===== config.mk =====
export PLATFORM = ihp-sg13g2
export DESIGN_NAME = conv_window_gen
export DESIGN_NICKNAME = d
export VERILOG_FILES = /design/src/rtl/conv_window_gen.sv
export SDC_FILE = /design/constraint.sdc
export NUM_CORES = 1
export LEC_CHECK = 0
export ABC_AREA = 1
export BUFFER_PORTS_ARGS = -buffer_cell sg13g2_buf_2
export CAP_MARGIN = 40
export CORE_ASPECT_RATIO = 1.4
export CORE_UTILIZATION = 40
export DETAILED_ROUTE_END_ITERATION = 12
export SYNTH_ARGS = -nofsm -noshare
export SYNTH_HDL_FRONTEND = slang
export SYNTH_SLANG_ARGS = --single-unit

===== constraint.sdc =====
create_clock -name clk -period 3.05 [get_ports clk]
set_clock_uncertainty 0.1 [all_clocks]
set_input_delay 0 -clock clk [delete_from_list [all_inputs] [get_ports clk]]
set_output_delay 0 -clock clk [all_outputs]
set_load 0.05 [all_outputs]

===== src/rtl/conv_window_gen.sv =====
// 3x3 sliding-window generator for a raster-scan pixel stream: two line buffers
// plus a 3x3 shift window, emitting only fully-populated (valid-mode) windows.
module conv_window_gen #(
  parameter int IMG_W  = 28,
  parameter int IMG_H  = 28,
  parameter int DATA_W = 8
) (
  input  logic                        clk,
  input  logic                        rst_n,
  input  logic                        pix_valid,
  input  logic                        pix_sof,
  input  logic signed [DATA_W-1:0]    pix_in,
  output logic [8:0][DATA_W-1:0]      window_out,
  output logic                        load,
  output logic [$clog2(IMG_H)-1:0]    win_row,
  output logic [$clog2(IMG_W)-1:0]    win_col,
  output logic                        frame_done
);

  localparam int CW = $clog2(IMG_W);
  localparam int RW = $clog2(IMG_H);

  // Handshake: pix_valid qualifies pix_in/pix_sof and every valid beat is
  // consumed on the rising edge (no ready). load/frame_done are one-cycle
  // strobes with no backpressure; window_out/win_row/win_col are stable while
  // load is high and hold their value until the next accepted pixel.

  logic [CW-1:0]     col_q, eff_col, col_n;
  logic [RW-1:0]     row_q, eff_row, row_n;
  logic              last_col, last_row, win_ok;
  logic [DATA_W-1:0] lb0 [IMG_W];
  logic [DATA_W-1:0] lb1 [IMG_W];

  // sof forces the current pixel to (0,0) regardless of counter state
  always_comb begin
    eff_col  = pix_sof ? '0 : col_q;
    eff_row  = pix_sof ? '0 : row_q;
    last_col = (eff_col == CW'(IMG_W - 1));
    last_row = (eff_row == RW'(IMG_H - 1));
    col_n    = last_col ? '0 : eff_col + CW'(1);
    row_n    = eff_row;
    if (last_col) begin
      row_n = last_row ? '0 : eff_row + RW'(1);
    end
    win_ok   = (eff_row >= RW'(2)) && (eff_col >= CW'(2));
  end

  // Line buffer RAM is intentionally not reset; windows never reach stale rows.
  always_ff @(posedge clk) begin
    if (pix_valid) begin
      lb1[eff_col] <= lb0[eff_col];
      lb0[eff_col] <= pix_in;
    end
  end

  always_ff @(posedge clk or negedge rst_n) begin
    if (!rst_n) begin
      col_q      <= '0;
      row_q      <= '0;
      load       <= 1'b0;
      frame_done <= 1'b0;
      window_out <= '0;
      win_row    <= '0;
      win_col    <= '0;
    end else begin
      load       <= pix_valid && win_ok;
      frame_done <= pix_valid && win_ok && last_row && last_col;
      if (pix_valid) begin
        col_q <= col_n;
        row_q <= row_n;
        for (int r = 0; r < 3; r++) begin
          window_out[r*3]   <= window_out[r*3+1];
          window_out[r*3+1] <= window_out[r*3+2];
        end
        window_out[2] <= lb1[eff_col];
        window_out[5] <= lb0[eff_col];
        window_out[8] <= pix_in;
        if (win_ok) begin
          win_row <= eff_row - RW'(2);
          win_col <= eff_col - CW'(2);
        end
      end
    end
  end

endmodule

===== ihp-sg13g2_excerpts/config.mk =====
# From ihp-sg13g2/config.mk (excerpt)
# A value set with ?= is a default, which the design's own settings replace.
export DONT_USE_CELLS += \
sg13g2_lgcp_1 \
sg13g2_sighold \
sg13g2_slgcp_1 \
sg13g2_dfrbp_2
export MIN_ROUTING_LAYER    ?= Metal2
export MAX_ROUTING_LAYER    ?= Metal5

===== ihp-sg13g2_excerpts/tech.lef =====
# From ihp-sg13g2/lef/sg13g2_tech.lef (excerpt)
LAYER Metal1
  TYPE ROUTING ;
  DIRECTION HORIZONTAL ;
  PITCH 0.42 ;
  WIDTH 0.16 ;
END Metal1
LAYER Metal2
  TYPE ROUTING ;
  DIRECTION VERTICAL ;
  PITCH 0.48 ;
  WIDTH 0.20 ;
END Metal2
LAYER Metal3
  TYPE ROUTING ;
  DIRECTION HORIZONTAL ;
  PITCH 0.42 ;
  WIDTH 0.20 ;
END Metal3
LAYER Metal4
  TYPE ROUTING ;
  DIRECTION VERTICAL ;
  PITCH 0.48 ;
  WIDTH 0.20 ;
END Metal4
LAYER Metal5
  TYPE ROUTING ;
  DIRECTION HORIZONTAL ;
  PITCH 0.42 ;
  WIDTH 0.20 ;
END Metal5
# From ihp-sg13g2/lef/sg13g2_stdcell.lef (excerpt)
SITE CoreSite
  CLASS CORE ;
  SIZE 0.48 BY 3.78 ;
END CoreSite

===== ihp-sg13g2_excerpts/setRC.tcl =====
# From ihp-sg13g2/setRC.tcl (excerpt)
# Resistance in kohm and capacitance in pF, per um of wire. Final timing uses extracted values instead.
set_layer_rc -layer Metal2 -resistance 2.53519E-03 -capacitance 1.69121E-04
set_layer_rc -layer Metal3 -resistance 1.54329E-03 -capacitance 1.82832E-04
set_layer_rc -layer Metal4 -resistance 6.31424E-04 -capacitance 1.66454E-04
set_layer_rc -layer Metal5 -resistance 6.84051E-04 -capacitance 8.57431E-05
set_wire_rc -signal -resistance 2.07259E-03 -capacitance 1.73072E-04
set_wire_rc -clock -resistance 2.48603E-03 -capacitance 1.44812E-04

===== ihp-sg13g2_excerpts/cells.lib =====
/* Parts of the Liberty data used for synthesis and timing (excerpt, values as in the source).
   Cells: for some kinds of gate, the type with the most instances after synthesis of run 1. Some
   cells of the worst setup path after synthesis of run 1 are included. Delay tables are given for
   some arcs of that path, cut to the rows and columns near its slews and loads. Further tables are
   examples, with their first few index points only. Other cells, attributes and tables are omitted.
   */
/* ihp-sg13g2/lib/sg13g2_stdcell_typ_1p20V_25C.lib */
library (sg13g2_stdcell_typ_1p20V_25C) {
  delay_model : table_lookup;
  capacitive_load_unit (1,pf);
  leakage_power_unit : "1pW";
  time_unit : "1ns";
  voltage_unit : "1V";
  nom_temperature : 25;
  nom_voltage : 1.2;
  operating_conditions (sg13g2_stdcell_typ_1p20V_25C) {
    process : 1;
    temperature : 25;
    voltage : 1.2;
  }
  lu_table_template (TIMING_DELAY_7x7ds1) {
    variable_1 : input_net_transition;
    variable_2 : total_output_net_capacitance;
  }
  power_lut_template (passive_POWER_7x1ds1) {
    variable_1 : input_transition_time;
  }
  cell (sg13g2_buf_16) {
    area : 45.36;
    pin (X) {
      direction : "output";
      function : "A";
      timing () {
        related_pin : "A";
        timing_sense : positive_unate;
        timing_type : combinational;
        cell_rise (TIMING_DELAY_7x7ds1) {
          index_1 ("0.0186, 0.0966, 0.174");
          index_2 ("0.001, 0.3744");
          values ( \
            "0.0559696, 0.129942", \
            "0.09361, 0.168776", \
            "0.118026, 0.195208" \
          );
        }
      }
    }
    pin (A) {
      direction : "input";
      capacitance : 0.0170499;
      rise_capacitance : 0.0173358;
      fall_capacitance : 0.016764;
    }
  }
  cell (sg13g2_dfrbpq_1) {
    area : 48.9888;
    cell_leakage_power : 510.516;
    pin (Q) {
      direction : "output";
      function : "IQ";
      timing () {
        related_pin : "CLK";
        timing_sense : non_unate;
        timing_type : rising_edge;
        cell_rise (TIMING_DELAY_7x7ds1) {
          index_1 ("0.0186, 0.0966, 0.174");
          index_2 ("0.001, 0.0234");
          values ( \
            "0.156312, 0.221556", \
            "0.193883, 0.259702", \
            "0.219552, 0.28525" \
          );
        }
      }
    }
    pin (CLK) {
      direction : "input";
      capacitance : 0.00276968;
      rise_capacitance : 0.00296935;
      fall_capacitance : 0.00253673;
      internal_power () {
        rise_power (passive_POWER_7x1ds1) {
          index_1 ("0.0186, 0.0966, 0.174");
          values ( \
            "0.0110468, 0.0106605, 0.0106869" \
          );
        }
      }
    }
    pin (D) {
      direction : "input";
      capacitance : 0.00141962;
      rise_capacitance : 0.00140953;
      fall_capacitance : 0.00142972;
    }
    pin (RESET_B) {
      direction : "input";
      capacitance : 0.00508666;
      rise_capacitance : 0.00509659;
      fall_capacitance : 0.00507838;
    }
    ff (IQ,IQN) {
      clear : "RESET_B'";
      clocked_on : "CLK";
      next_state : "D";
    }
  }
  cell (sg13g2_nand2_1) {
    area : 7.2576;
    cell_leakage_power : 81.2456;
    pin (Y) {
      direction : "output";
      function : "!(A*B)";
    }
    pin (A) {
      direction : "input";
      capacitance : 0.00288593;
      rise_capacitance : 0.00292764;
      fall_capacitance : 0.00284422;
    }
    pin (B) {
      direction : "input";
      capacitance : 0.00297812;
      rise_capacitance : 0.00309603;
      fall_capacitance : 0.0028602;
    }
  }
  cell (sg13g2_nand3_1) {
    area : 9.072;
    pin (Y) {
      direction : "output";
      function : "!(A*B*C)";
      timing () {
        related_pin : "B";
        timing_sense : negative_unate;
        timing_type : combinational;
        cell_fall (TIMING_DELAY_7x7ds1) {
          index_1 ("0.0186, 0.0966");
          index_2 ("0.001, 0.0234, 0.039");
          values ( \
            "0.0533148, 0.188643, 0.281644", \
            "0.0793009, 0.223065, 0.316535" \
          );
        }
      }
    }
    pin (A) {
      direction : "input";
      capacitance : 0.00287977;
      rise_capacitance : 0.00291574;
      fall_capacitance : 0.0028438;
    }
    pin (B) {
      direction : "input";
      capacitance : 0.00300949;
      rise_capacitance : 0.00311491;
      fall_capacitance : 0.00290407;
    }
    pin (C) {
      direction : "input";
      capacitance : 0.00297917;
      rise_capacitance : 0.00310025;
      fall_capacitance : 0.00285809;
    }
  }
  cell (sg13g2_nor2_1) {
    area : 7.2576;
    cell_leakage_power : 82.9235;
    pin (Y) {
      direction : "output";
      function : "!(A+B)";
      timing () {
        related_pin : "B";
        timing_sense : negative_unate;
        timing_type : combinational;
        cell_rise (TIMING_DELAY_7x7ds1) {
          index_1 ("0.0186, 0.0966");
          index_2 ("0.001, 0.0234");
          values ( \
            "0.0354437, 0.167884", \
            "0.0583183, 0.203188" \
          );
        }
      }
    }
    pin (A) {
      direction : "input";
      capacitance : 0.00304068;
      rise_capacitance : 0.00301218;
      fall_capacitance : 0.00306918;
    }
    pin (B) {
      direction : "input";
      capacitance : 0.00291906;
      rise_capacitance : 0.00299277;
      fall_capacitance : 0.00284534;
    }
  }
}

; ---- The excerpt's cells in the synthesized netlist of run 1
[synth_cell_usage]
columns = lib_cell, n, total_area_um2
row1 = nand2_1, 1086, 7881.8
row2 = dfrbpq_1, 542, 26551.9
row3 = nor2_1, 422, 3062.7
row4 = nand3_1, 41, 372.0
row5 = buf_16, 3, 136.1
row6 = other types (23), 999, 10027.2
row7 = total, 3093, 48031.7

; ---- Worst setup path after synthesis of run 1, arc by arc
; No wires, ideal clock.
[synth_launch]
path_type = register -> register
launch_clk_at_ns = 0.0000
[synth_path_arcs]
columns = lib_cell, pins, edges, input_slew_ns, fanout, output_load_pF, cell_delay_ns
row1 = dfrbpq_1, CLK to Q, rise to rise, 0.0000, 1, 0.0087, 0.1698
row2 = buf_8, A to X, rise to rise, 0.0467, 8, 0.0374, 0.0838
row3 = nand2_2, B to Y, rise to fall, 0.0332, 4, 0.0222, 0.0853
row4 = nor2_1, B to Y, fall to rise, 0.0777, 1, 0.0039, 0.0709
row5 = buf_4, A to X, rise to rise, 0.0616, 5, 0.0262, 0.1146
row6 = buf_8, A to X, rise to rise, 0.0445, 10, 0.0449, 0.0857
row7 = buf_16, A to X, rise to rise, 0.0366, 10, 0.0413, 0.0727
row8 = nand2_1, A to Y, rise to fall, 0.0250, 1, 0.0029, 0.0400
row9 = nand3_1, C to Y, fall to rise, 0.0306, 1, 0.0031, 0.0423
row10 = nand3_1, B to Y, rise to fall, 0.0347, 1, 0.0029, 0.0701
row11 = nand3_1, C to Y, fall to rise, 0.0507, 1, 0.0027, 0.0491
row12 = buf_2, A to X, rise to rise, 0.0370, 2, 0.0126, 0.0827
row13 = buf_8, A to X, rise to rise, 0.0381, 10, 0.0437, 0.0821
row14 = buf_16, A to X, rise to rise, 0.0358, 10, 0.0293, 0.0699
row15 = nand2_1, A to Y, rise to fall, 0.0221, 1, 0.0028, 0.0390
row16 = nand2_1, A to Y, fall to rise, 0.0348, 1, 0.0014, 0.0283
[synth_path_end]
t_arrival_ns = 1.1861
required_time_ns = 2.8328
setup_slack_ns = 1.6467

==> results.json, run 1 <==
{
  "ioPinCount": 96,
  "ys_types": 28,
  "worstPathArrival_ps": 2840,
  "ctsResizeCount": 0,
  "power-per-cell-area_nw_per_um2": 367,
  "post_route_cells_drive_above_1_share": 0.0702,
  "ir_drop_mv": 18.2,
  "fmax_mhz": 367,
  "area_delta_synth_final_pct": 15.9,
  "pins_over_their_fanout_limit": 1,
  "initial_core_util": 0.403,
  "timing.slew.headroom": 0.745,
  "tap_cells": 0,
  "status": "finished with violations",
  "post-place-cells": 3711,
  "first_global_vias": 21300,
  "rows": 108,
  "initialDrtViolationCount": 1311,
  "ff2ff_path_depth": 15,
  "critical_path.max_fanout": 8,
  "num-nets-final": 3821,
  "synth_sequential_area_ratio": 0.553,
  "fin_hold_ws_ps": 156,
  "leakage_power_nw": 4250,
  "floorplan.die.height_um": 445,
  "muxShareOfSynthArea": 0.00491,
  "antenna_found_initial": 0,
  "clockBufferDepth": 3,
  "minimum_setup_slack_in_the_final_design_ps": 325,
  "post_synth_and_or_nand_nor_area_fraction": 0.263,
  "drt_wl_total_um": 104000,
  "tritoncts": "done",
  "detailedRoute.firstPassIterationCount": 5,
  "layout.cells.most_common": "nand2_1",
  "clock_insertion_delay_at_the_later_pin_of_the_skew_report_ps": 330,
  "failed_checks": "fanout limit",
  "detailed_place_hpwl_um": 79800,
  "place.gp.congestion": 0.463,
  "mappedNetlistArea_um2": 48000,
  "largest_net_degree_at_the_start_of_global_routing": 17,
  "final_antenna_net_count": 0,
  "final_hold_violations": 0,
  "wl_per_cell_um": 27.2,
  "synth_compound_gate_area_share": 0.0884,
  "dp_worst_setup_slack_ps": 375,
  "vias_per_cell": 5.66,
  "cts_post_setup_buffers_inserted": 0,
  "route.layer.metal2.wl_um": 55100,
  "drv.max_cap_violation_count": 0,
  "core-area_um2": 119000,
  "yosys_warning_total": 1,
  "finalWorstPathRequiredPeriod_ps": 2730,
  "gr-usage-all-layers": 0.0930,
  "worst_setup_path_start_kind": "primary input",
  "drc": 0,
  "stdcell_count": 3820,
  "yosys_register_bits": 542,
  "layout_common_cells": "1086 x nand2_1, 542 x dfrbpq_1, 448 x tiehi",
  "clock_tree.root_cell": "buf_16",
  "first_pass_grt_wire_length_um": 156000,
  "min_delay_path_depth": 4,
  "rsz0062_at_grt": "no",
  "design_area_um2": 55700,
  "report.final.setup_viol": 0,
  "layout_worst_path_cycle_share": 0.894,
  "die_width_um": 328,
  "holdBufCountCts": 11,
  "worst_hold_path_type": "in2reg",
  "setup_tns_ps": 0,
  "cts.sink_count": 542,
  "routed_via_count": 21600,
  "avgSynthCellArea_um2": 15.5,
  "antenna-diode-count": 0,
  "h-tree-depth": 4,
  "timing_max_transition_violations_final": 0,
  "overflow": 0,
  "placedInstanceArea_um2": 51100,
  "synth_comb_area_leader": "simple AND/OR/NAND/NOR gates",
  "fp.dieArea_um2": 146000,
  "tritoncts.num_buffers": 85,
  "crit_required_ps": 3160,
  "clkSlewWorstSetupHoldPaths_ps": 20,
  "critPathCaptureType": "flip-flop",
  "postSynth.topFlopCell": "dfrbpq_1",
  "max_slew.worst_pin.slew_ps": 638,
  "synthCells": 3093,
  "detailroute.wirelength.metal3_um": 43800,
  "criticalPathCategory": "in2reg",
  "placement.io_buffers": 95,
  "dr_wl_metal4_um": 5040,
  "synth-xor-area-share": 0.000907
}
[logic make-up (layout without fill, tap and decap cells)]
kind of cell | after synthesis | in the layout
flip-flops | 542 | 542
other | 1 | 448
buffers and inverters | 396 | 676
multiplexers | 13 | 13
AND/OR/NAND/NOR | 1685 | 1685
XOR/XNOR | 3 | 3
AO/OA/AOI/OAI | 453 | 453
[routing by layer]
metal   track usage  up-vias  part of all wire
Metal4      0.00497        6             0.048
Metal2        0.238     9873              0.53
Metal1            -    11100                 -
Metal5            0        -           0.00025
Metal3        0.139      589              0.42
[state kept, by name, indices dropped and copies added (netlist names)]
register    count
frame_done      1
win_row         5
col_q           5
window_out     72
win_col         5
load            1
lb0           224
lb1           224
row_q           5
[cell usage after synthesis (2+ instances only)]
cell | count | area, um2
nand2_1 | 1086 | 7880
dfrbpq_1 | 542 | 26600
nor2_1 | 422 | 3060
a21oi_1 | 249 | 2260
inv_1 | 142 | 773
o21ai_1 | 129 | 1170
a22oi_1 | 73 | 792
buf_4 | 73 | 1060
nor2b_1 | 72 | 653
buf_8 | 57 | 1340
buf_2 | 49 | 445
buf_1 | 42 | 305
nand3_1 | 41 | 372
nor3_1 | 27 | 245
inv_2 | 22 | 160
nand2_2 | 16 | 174
mux2_1 | 13 | 236
inv_4 | 7 | 76.2
nor2_2 | 7 | 76.2
nor2b_2 | 7 | 88.9
nand4_1 | 5 | 54.4
buf_16 | 3 | 136
xnor2_1 | 3 | 43.5
a21o_1 | 2 | 25.4
[power by group]
| group | internal (mW) | total, mW | switching [mW] |
|---|---|---|---|
| Combinational | 0.747 | 2.36 | 1.61 |
| Sequential | 10.8 | 11.2 | 0.340 |
| Clock | 4.61 | 6.87 | 2.25 |
[area by class of cell]
class / instances / area (um2)
repair buffers: 406 / 3270
fillers: 7131 / 63700
clock inverters: 1 / 7.26
inverters: 172 / 1030
tie cells: 448 / 3250
flip-flops and latches: 542 / 26600
multi-input cells: 2154 / 17200
clock buffers: 97 / 4400
[worst paths after layout]
check	start	endpoint	slack [ps]
worst max register to register	col_q[1]	lb1[23][0]	430
max in group asynchronous	rst_n	col_q[0]	1840
worst max-delay path	pix_sof	lb1[23][0]	320
worst min register to register	lb1[19][4]	lb1[19][4]	190
worst min-delay path	pix_in[5]	lb0[14][5]	160
min in group asynchronous	rst_n	load	180
[worst max-delay path: stages]
cell and delay [ps]:
dlygate4sd3_1 400, buf_2 160, inv_8 40, buf_1 220, nand2_1 360, nor2_1 350
buf_1 280, nand2_1 100, nand2_1 50, nand2_1 190, nand2_2 250, buf_1 290
nand2_1 100, nand2_1 50
[stage by stage]
stage               total power [mW]   util
floorplan                       12.9      -
global placement                13.6  0.428
detailed placement              13.6  0.428
CTS                             20.5  0.467
global route                    21.0  0.467
finish                          20.4  0.467
(Power assumes the default switching activity.)
==> inputs of run 2 (changes only) <==
Settings changed: CORE_UTILIZATION 40 to 50, PLACE_DENSITY from default to 0.69.
==> run 2 against run 1 <==
Against the previous run: the run still ends with fanout limit unresolved; sequential power about the same; worst setup slack better by 150 ps; combinational power about the same; die area down 18%; non-clock buffer count unchanged; via count up 0.54%; cell area about the same; critical path type is now reg2reg.
==> results.json, run 2 (synthesized netlist as in run 1, its figures left out) <==
{
  "report.final.setup_viol": 0,
  "share_of_power_burned_in_registers": 0.549,
  "clock_tree.root_cell": "buf_16",
  "initialDrtViolationCount": 1363,
  "routed_via_count": 21700,
  "crit_required_ps": 3160,
  "fin_hold_ws_ps": 145,
  "rows": 96,
  "n_fill_cell": 5116,
  "slowest_stage": "nand3_1",
  "power-per-cell-area_nw_per_um2": 366,
  "critPathCaptureType": "flip-flop",
  "clockBufferDepth": 3,
  "criticalPathCategory": "reg2reg",
  "cts.sink_count": 542,
  "place.gp.congestion": 0.470,
  "post_route_cells_drive_above_1_share": 0.0707,
  "gr-usage-all-layers": 0.111,
  "drc": 0,
  "switching_share": 0.205,
  "ir_drop_mv": 10.5,
  "antenna_found_initial": 0,
  "seq_area_um2": 26600,
  "final_hold_violations": 0,
  "fp.dieArea_um2": 119000,
  "area_delta_synth_final_pct": 15.9,
  "final_antenna_net_count": 0,
  "die_width_um": 297,
  "h-tree-depth": 4,
  "layout_common_cells": "1086 x nand2_1, 542 x dfrbpq_1, 448 x tiehi",
  "worstPathArrival_ps": 2680,
  "worst_setup_path_start_kind": "flip-flop",
  "wl_per_cell_um": 26.5,
  "power_switching_mw": 4.17,
  "route.layer.metal2.wl_um": 54300,
  "tritoncts": "done",
  "status": "finished with violations",
  "failed_checks": "fanout limit",
  "initial_core_util": 0.506,
  "worst_hold_path_type": "in2async",
  "critical_path.max_stage_delay_ps": 570,
  "placement.io_buffers": 95,
  "ioPinCount": 96,
  "clock_insertion_delay_at_the_later_pin_of_the_skew_report_ps": 340,
  "timing.slew.headroom": 0.754,
  "ctsResizeCount": 0,
  "detailroute.wirelength.metal3_um": 41900,
  "area_used_by_multi_input_combinational_logic_um2": 17200,
  "clkSlewWorstSetupHoldPaths_ps": 30,
  "drt_wl_total_um": 101000,
  "cts_post_setup_buffers_inserted": 0,
  "timing_max_transition_violations_final": 0,
  "pwr-share-clk": 0.336,
  "detailed_place_hpwl_um": 77300,
  "rsz0062_at_grt": "no",
  "path_buf_inv": 4,
  "top_signal_layer_used": "Metal5",
  "critical_path_cell_by_cell": "nand3_1 > buf_1 > buf_1 > nor2b_1 > nor2_1 > nand2_1 > nand2_1 > nand3_1 > nor2b_2 > nand2_2 > buf_2 > buf_2 > nand2_1 > nand2_1",
  "max_slew.worst_pin.slew_ps": 617,
  "power.combinational.fraction": 0.115,
  "tritoncts.num_buffers": 85,
  "detailedRoute.firstPassIterationCount": 5,
  "critical_path.max_fanout": 9,
  "leakage_power_nw": 2740,
  "layout_worst_path_cycle_share": 0.843,
  "first_global_vias": 21000,
  "top_regs": "lb0 (224), lb1 (224), window_out (72)",
  "dr_wl_metal4_um": 4920,
  "worst_path_dominant_cell_family": "simple AND/OR/NAND/NOR gates",
  "cp_common_cell": "nand2_1",
  "floorplan.die.height_um": 402,
  "fmax_mhz": 389,
  "num-nets-final": 3821,
  "overflow": 0,
  "core-area_um2": 94900,
  "largest_net_degree_at_the_start_of_global_routing": 17,
  "layout.cells.most_common": "nand2_1",
  "holdBufCountCts": 11,
  "internal-power_mw": 16.2,
  "drv.max_cap_violation_count": 0,
  "tap_cells": 0,
  "first_pass_grt_wire_length_um": 153000,
  "finalWorstPathRequiredPeriod_ps": 2570,
  "vias_per_cell": 5.68,
  "pins_over_their_fanout_limit": 2,
  "reg2reg_slack_ps": 480,
  "setup_tns_ps": 0
}
==> run 2: cell count changes in the layout (fill, tap and decap cells not counted) <==
cell and delta:
buf_2 +3, buf_1 -2, buf_8 -2, antennanp +1
buf_4 +1
==> run 2: through the flow <==
stage | power (mW) | cell area, um2 | util | worst slack (ps) | instances
detailed placement | 13.6 | 51100 | 0.538 | 519 | 3711
global route | 20.9 | 55700 | 0.586 | 328 | 3820
finish | 20.4 | 55700 | 0.586 | 479 | 3821
global placement | 13.5 | 51100 | 0.538 | 526 | 3711
floorplan | 12.9 | 51300 | - | 1650 | 3540
CTS | 20.4 | 55700 | 0.586 | 504 | 3820
==> run 2: area by class of cell <==
cell class	count	area share
Clock buffer	97	0.0791
Clock inverter	1	0.000130
Multi-Input combinational cell	2154	0.308
Sequential cell	542	0.477
Timing Repair Buffer	406	0.0585
Tie cell	448	0.0584
Antenna cell	1	0.0000978
Inverter	172	0.0185
==> run 2: path summary, 6_finish.rpt <==
path,from,endpoint,cells past startpoint
setup reg to reg,col_q[0],lb1[9][0],14
hold reg to reg,win_row[4],win_row[4],2
hold / removal,rst_n,win_row[3],2
min in group clk,pix_in[7],lb0[14][7],4
setup / recovery,col_q[0],lb1[9][0],14
max in group asynchronous,rst_n,window_out[20],5
==> run 2: per-layer routing <==
| layer | up-vias | GRT usage |
|---|---|---|
| Metal1 | 11100 | - |
| Metal2 | 9940 | 0.292 |
| Metal3 | 620 | 0.161 |
| Metal4 | 16 | 0.00295 |
| Metal5 | - | 0.000458 |
==> run 2: power by group through the flow <==
stage / Clock [mW] / Combinational (mW) / Sequential [mW]
2_1_floorplan: 0 / 1.41 / 11.5
3_3_place_gp: 0 / 2.28 / 11.2
3_5_place_dp: 0 / 2.32 / 11.3
4_1_cts: 6.87 / 2.34 / 11.2
5_1_grt: 7.11 / 2.58 / 11.3
6_report: 6.84 / 2.35 / 11.2
==> inputs of run 3 (changes only) <==
Settings changed: ABC_AREA 1 to 0.
Clock period 3.05 ns to 2.5 ns, I/O delays scaled along.
==> run 3 against run 2 <==
Against the previous run: the run still ends with fanout limit unresolved; count of clock-buffer cells in the layout unchanged; non-clock buffer count up 26; power grew 33%; largest cell class unchanged; critical path depth decreased by 3; sequential share of layout area rose by 1.1 points; core utilization barely moved; worst setup slack got worse by 230 ps; sequential cell count is the same.
==> results.json, run 3 <==
{
  "status": "finished with violations",
  "failed_checks": "fanout limit",
  "layout.cells.most_common": "dfrbpq_1",
  "criticalPathCategory": "reg2reg",
  "ctsResizeCount": 0,
  "clkSlewWorstSetupHoldPaths_ps": 30,
  "synth_compound_gate_area_share": 0.108,
  "yosys_warning_total": 1,
  "layout_common_cells": "542 x dfrbpq_1, 448 x tiehi, 325 x mux2_1",
  "timing_max_transition_violations_final": 0,
  "synth_sequential_area_ratio": 0.566,
  "setup_tns_ps": 0,
  "path_buf_inv": 5,
  "post_route_cells_drive_above_1_share": 0.0878,
  "top_regs": "lb0 (224), lb1 (224), window_out (72)",
  "initialDrtViolationCount": 1327,
  "die_width_um": 294,
  "final_antenna_net_count": 0,
  "drc": 0,
  "clockBufferDepth": 3,
  "ioPinCount": 96,
  "fp.dieArea_um2": 117000,
  "overflow": 0,
  "clock_tree.root_cell": "buf_16",
  "vias_per_cell": 6.46,
  "cts.sink_count": 542,
  "finalWorstPathRequiredPeriod_ps": 2250,
  "postSynth.topFlopCell": "dfrbpq_1",
  "yosys_register_bits": 542,
  "final_hold_violations": 0,
  "rsz0062_at_grt": "no",
  "route.layer.metal2.wl_um": 51200,
  "avgSynthCellArea_um2": 21.1,
  "detailroute.wirelength.metal3_um": 41400,
  "rows": 95,
  "worstPathArrival_ps": 2360,
  "ir_drop_mv": 11.7,
  "post_synth_and_or_nand_nor_area_fraction": 0.0896,
  "synth_comb_area_leader": "multiplexers",
  "h-tree-depth": 4,
  "area_delta_synth_final_pct": 16.0,
  "largest_net_degree_at_the_start_of_global_routing": 17,
  "holdBufCountCts": 10,
  "first_global_vias": 18900,
  "power-per-cell-area_nw_per_um2": 499,
  "dp_worst_setup_slack_ps": 201,
  "synth_top_area_frac": 0.566,
  "synth_top_cell_by_area": "dfrbpq_1",
  "pins_over_their_fanout_limit": 1,
  "antenna_found_initial": 1,
  "synth-xor-area-share": 0.000929,
  "wl_per_cell_um": 33.7,
  "floorplan.die.height_um": 397,
  "tritoncts.num_buffers": 85,
  "layout_worst_path_cycle_share": 0.900,
  "critPathCaptureType": "flip-flop",
  "cts_post_setup_buffers_inserted": 0,
  "gr-usage-all-layers": 0.109,
  "tritoncts": "done",
  "minimum_setup_slack_in_the_final_design_ps": 251,
  "clock_insertion_delay_at_the_later_pin_of_the_skew_report_ps": 330,
  "antenna-diode-count": 0,
  "yosysMostFrequentCell": "dfrbpq_1",
  "worst_hold_path_type": "in2reg",
  "critical_path_cell_by_cell": "buf_2 > buf_1 > buf_1 > buf_1 > nand2b_1 > o21ai_1 > a21oi_1 > a22oi_1 > nand3_1 > buf_1 > mux2_1",
  "placement.io_buffers": 95,
  "num-nets-final": 2939,
  "drt_wl_total_um": 99100,
  "synthCells": 2221,
  "detailedRoute.firstPassIterationCount": 5,
  "tap_cells": 0,
  "worst_setup_path_start_kind": "flip-flop",
  "first_pass_grt_wire_length_um": 147000,
  "leakage_power_nw": 2760,
  "dr_wl_metal4_um": 6470,
  "max_slew.worst_pin.slew_ps": 650,
  "ys_top_cells_by_area": "dfrbpq_1 57%, mux2_1 13%, o21ai_1 4.5%, nand2_1 3.7%, buf_4 2.9%",
  "critical_path.max_fanout": 7,
  "crit_required_ps": 2610,
  "drv.max_cap_violation_count": 0,
  "routed_via_count": 19000,
  "muxShareOfSynthArea": 0.151,
  "core-area_um2": 92700,
  "report.final.setup_viol": 0,
  "top_signal_layer_used": "Metal5",
  "worst_path_dominant_cell_family": "buffers and inverters",
  "fmax_mhz": 445,
  "slowest_stage": "nand3_1",
  "critical_path.max_stage_delay_ps": 350,
  "mappedNetlistArea_um2": 46900,
  "cp_common_cell": "buf_1",
  "place.gp.congestion": 0.539,
  "timing.slew.headroom": 0.741,
  "synth_common_cells": "542 x dfrbpq_1, 325 x mux2_1, 241 x nand2_1",
  "initial_core_util": 0.506,
  "ys_types": 37,
  "detailed_place_hpwl_um": 76200
}
[run 3: changes by cell type after synthesis, sizes merged, moves of 99 or more]
| cell | change |
|---|---|
| nand2 | -860 |
| nor2 | -325 |
| mux2 | +312 |
| inv | -137 |
| o21ai | +103 |
| a21oi | -99 |
[run 3: stage by stage]
step	power [mW]	hold slack, ps	area [um2]	std cells	util
2_1_floorplan	17.8	-2.99	50100	2668	-
3_3_place_gp	18.7	143	49800	2830	0.537
3_5_place_dp	18.9	141	49800	2830	0.537
6_report	27.1	75.5	54400	2938	0.587
4_1_cts	27.1	11.7	54400	2938	0.587
5_1_grt	27.9	50.3	54400	2938	0.587
[run 3: kinds of logic after synthesis]
| family | Yosys count |
|---|---|
| flops | 542 |
| other cells | 1 |
| xor+xnor | 3 |
| buf+inv | 295 |
| mux | 356 |
| simple gates | 516 |
| compound gates | 508 |
[run 3: area by class of cell]
class	instances	area, um2
Multi-Input combinational cell	1383	16400
Tie cell	448	3250
Timing Repair Buffer	432	3600
Inverter	35	200
Clock inverter	1	7.26
Clock buffer	97	4400
Sequential cell	542	26600
Fill cell	4619	38300
[run 3: tightest hold or removal path, cell delays in order]
cell     delay, ps
buf_2          120
buf_1          220
o21ai_1        110
[run 3: per-layer routing]
metal / up-vias / track usage
Metal1: 9199 / -
Metal2: 9006 / 0.279
Metal3: 766 / 0.162
Metal4: 11 / 0.00591
Metal5: - / 0
[run 3: path summary, 6_finish.rpt]
kind / startpoint / endpoint / slack (ps) / depth (start not counted)
max: col_q[1] / window_out[44] / 250 / 11
min reg2reg: lb1[10][6] / lb1[10][6] / 180 / 2
max in group asynchronous: rst_n / col_q[4] / 1350 / 5
max reg2reg: col_q[1] / window_out[44] / 250 / 11
min: pix_sof / col_q[2] / 80 / 3
min in group asynchronous: rst_n / window_out[70] / 180 / 2
[run 3: power breakdown]
group          switching [mW]  total [mW]  internal, mW
Sequential              0.667        14.7          14.1
Combinational            2.45        4.08          1.63
Clock                    2.68        8.31          5.63
Total                    5.80        27.1          21.3
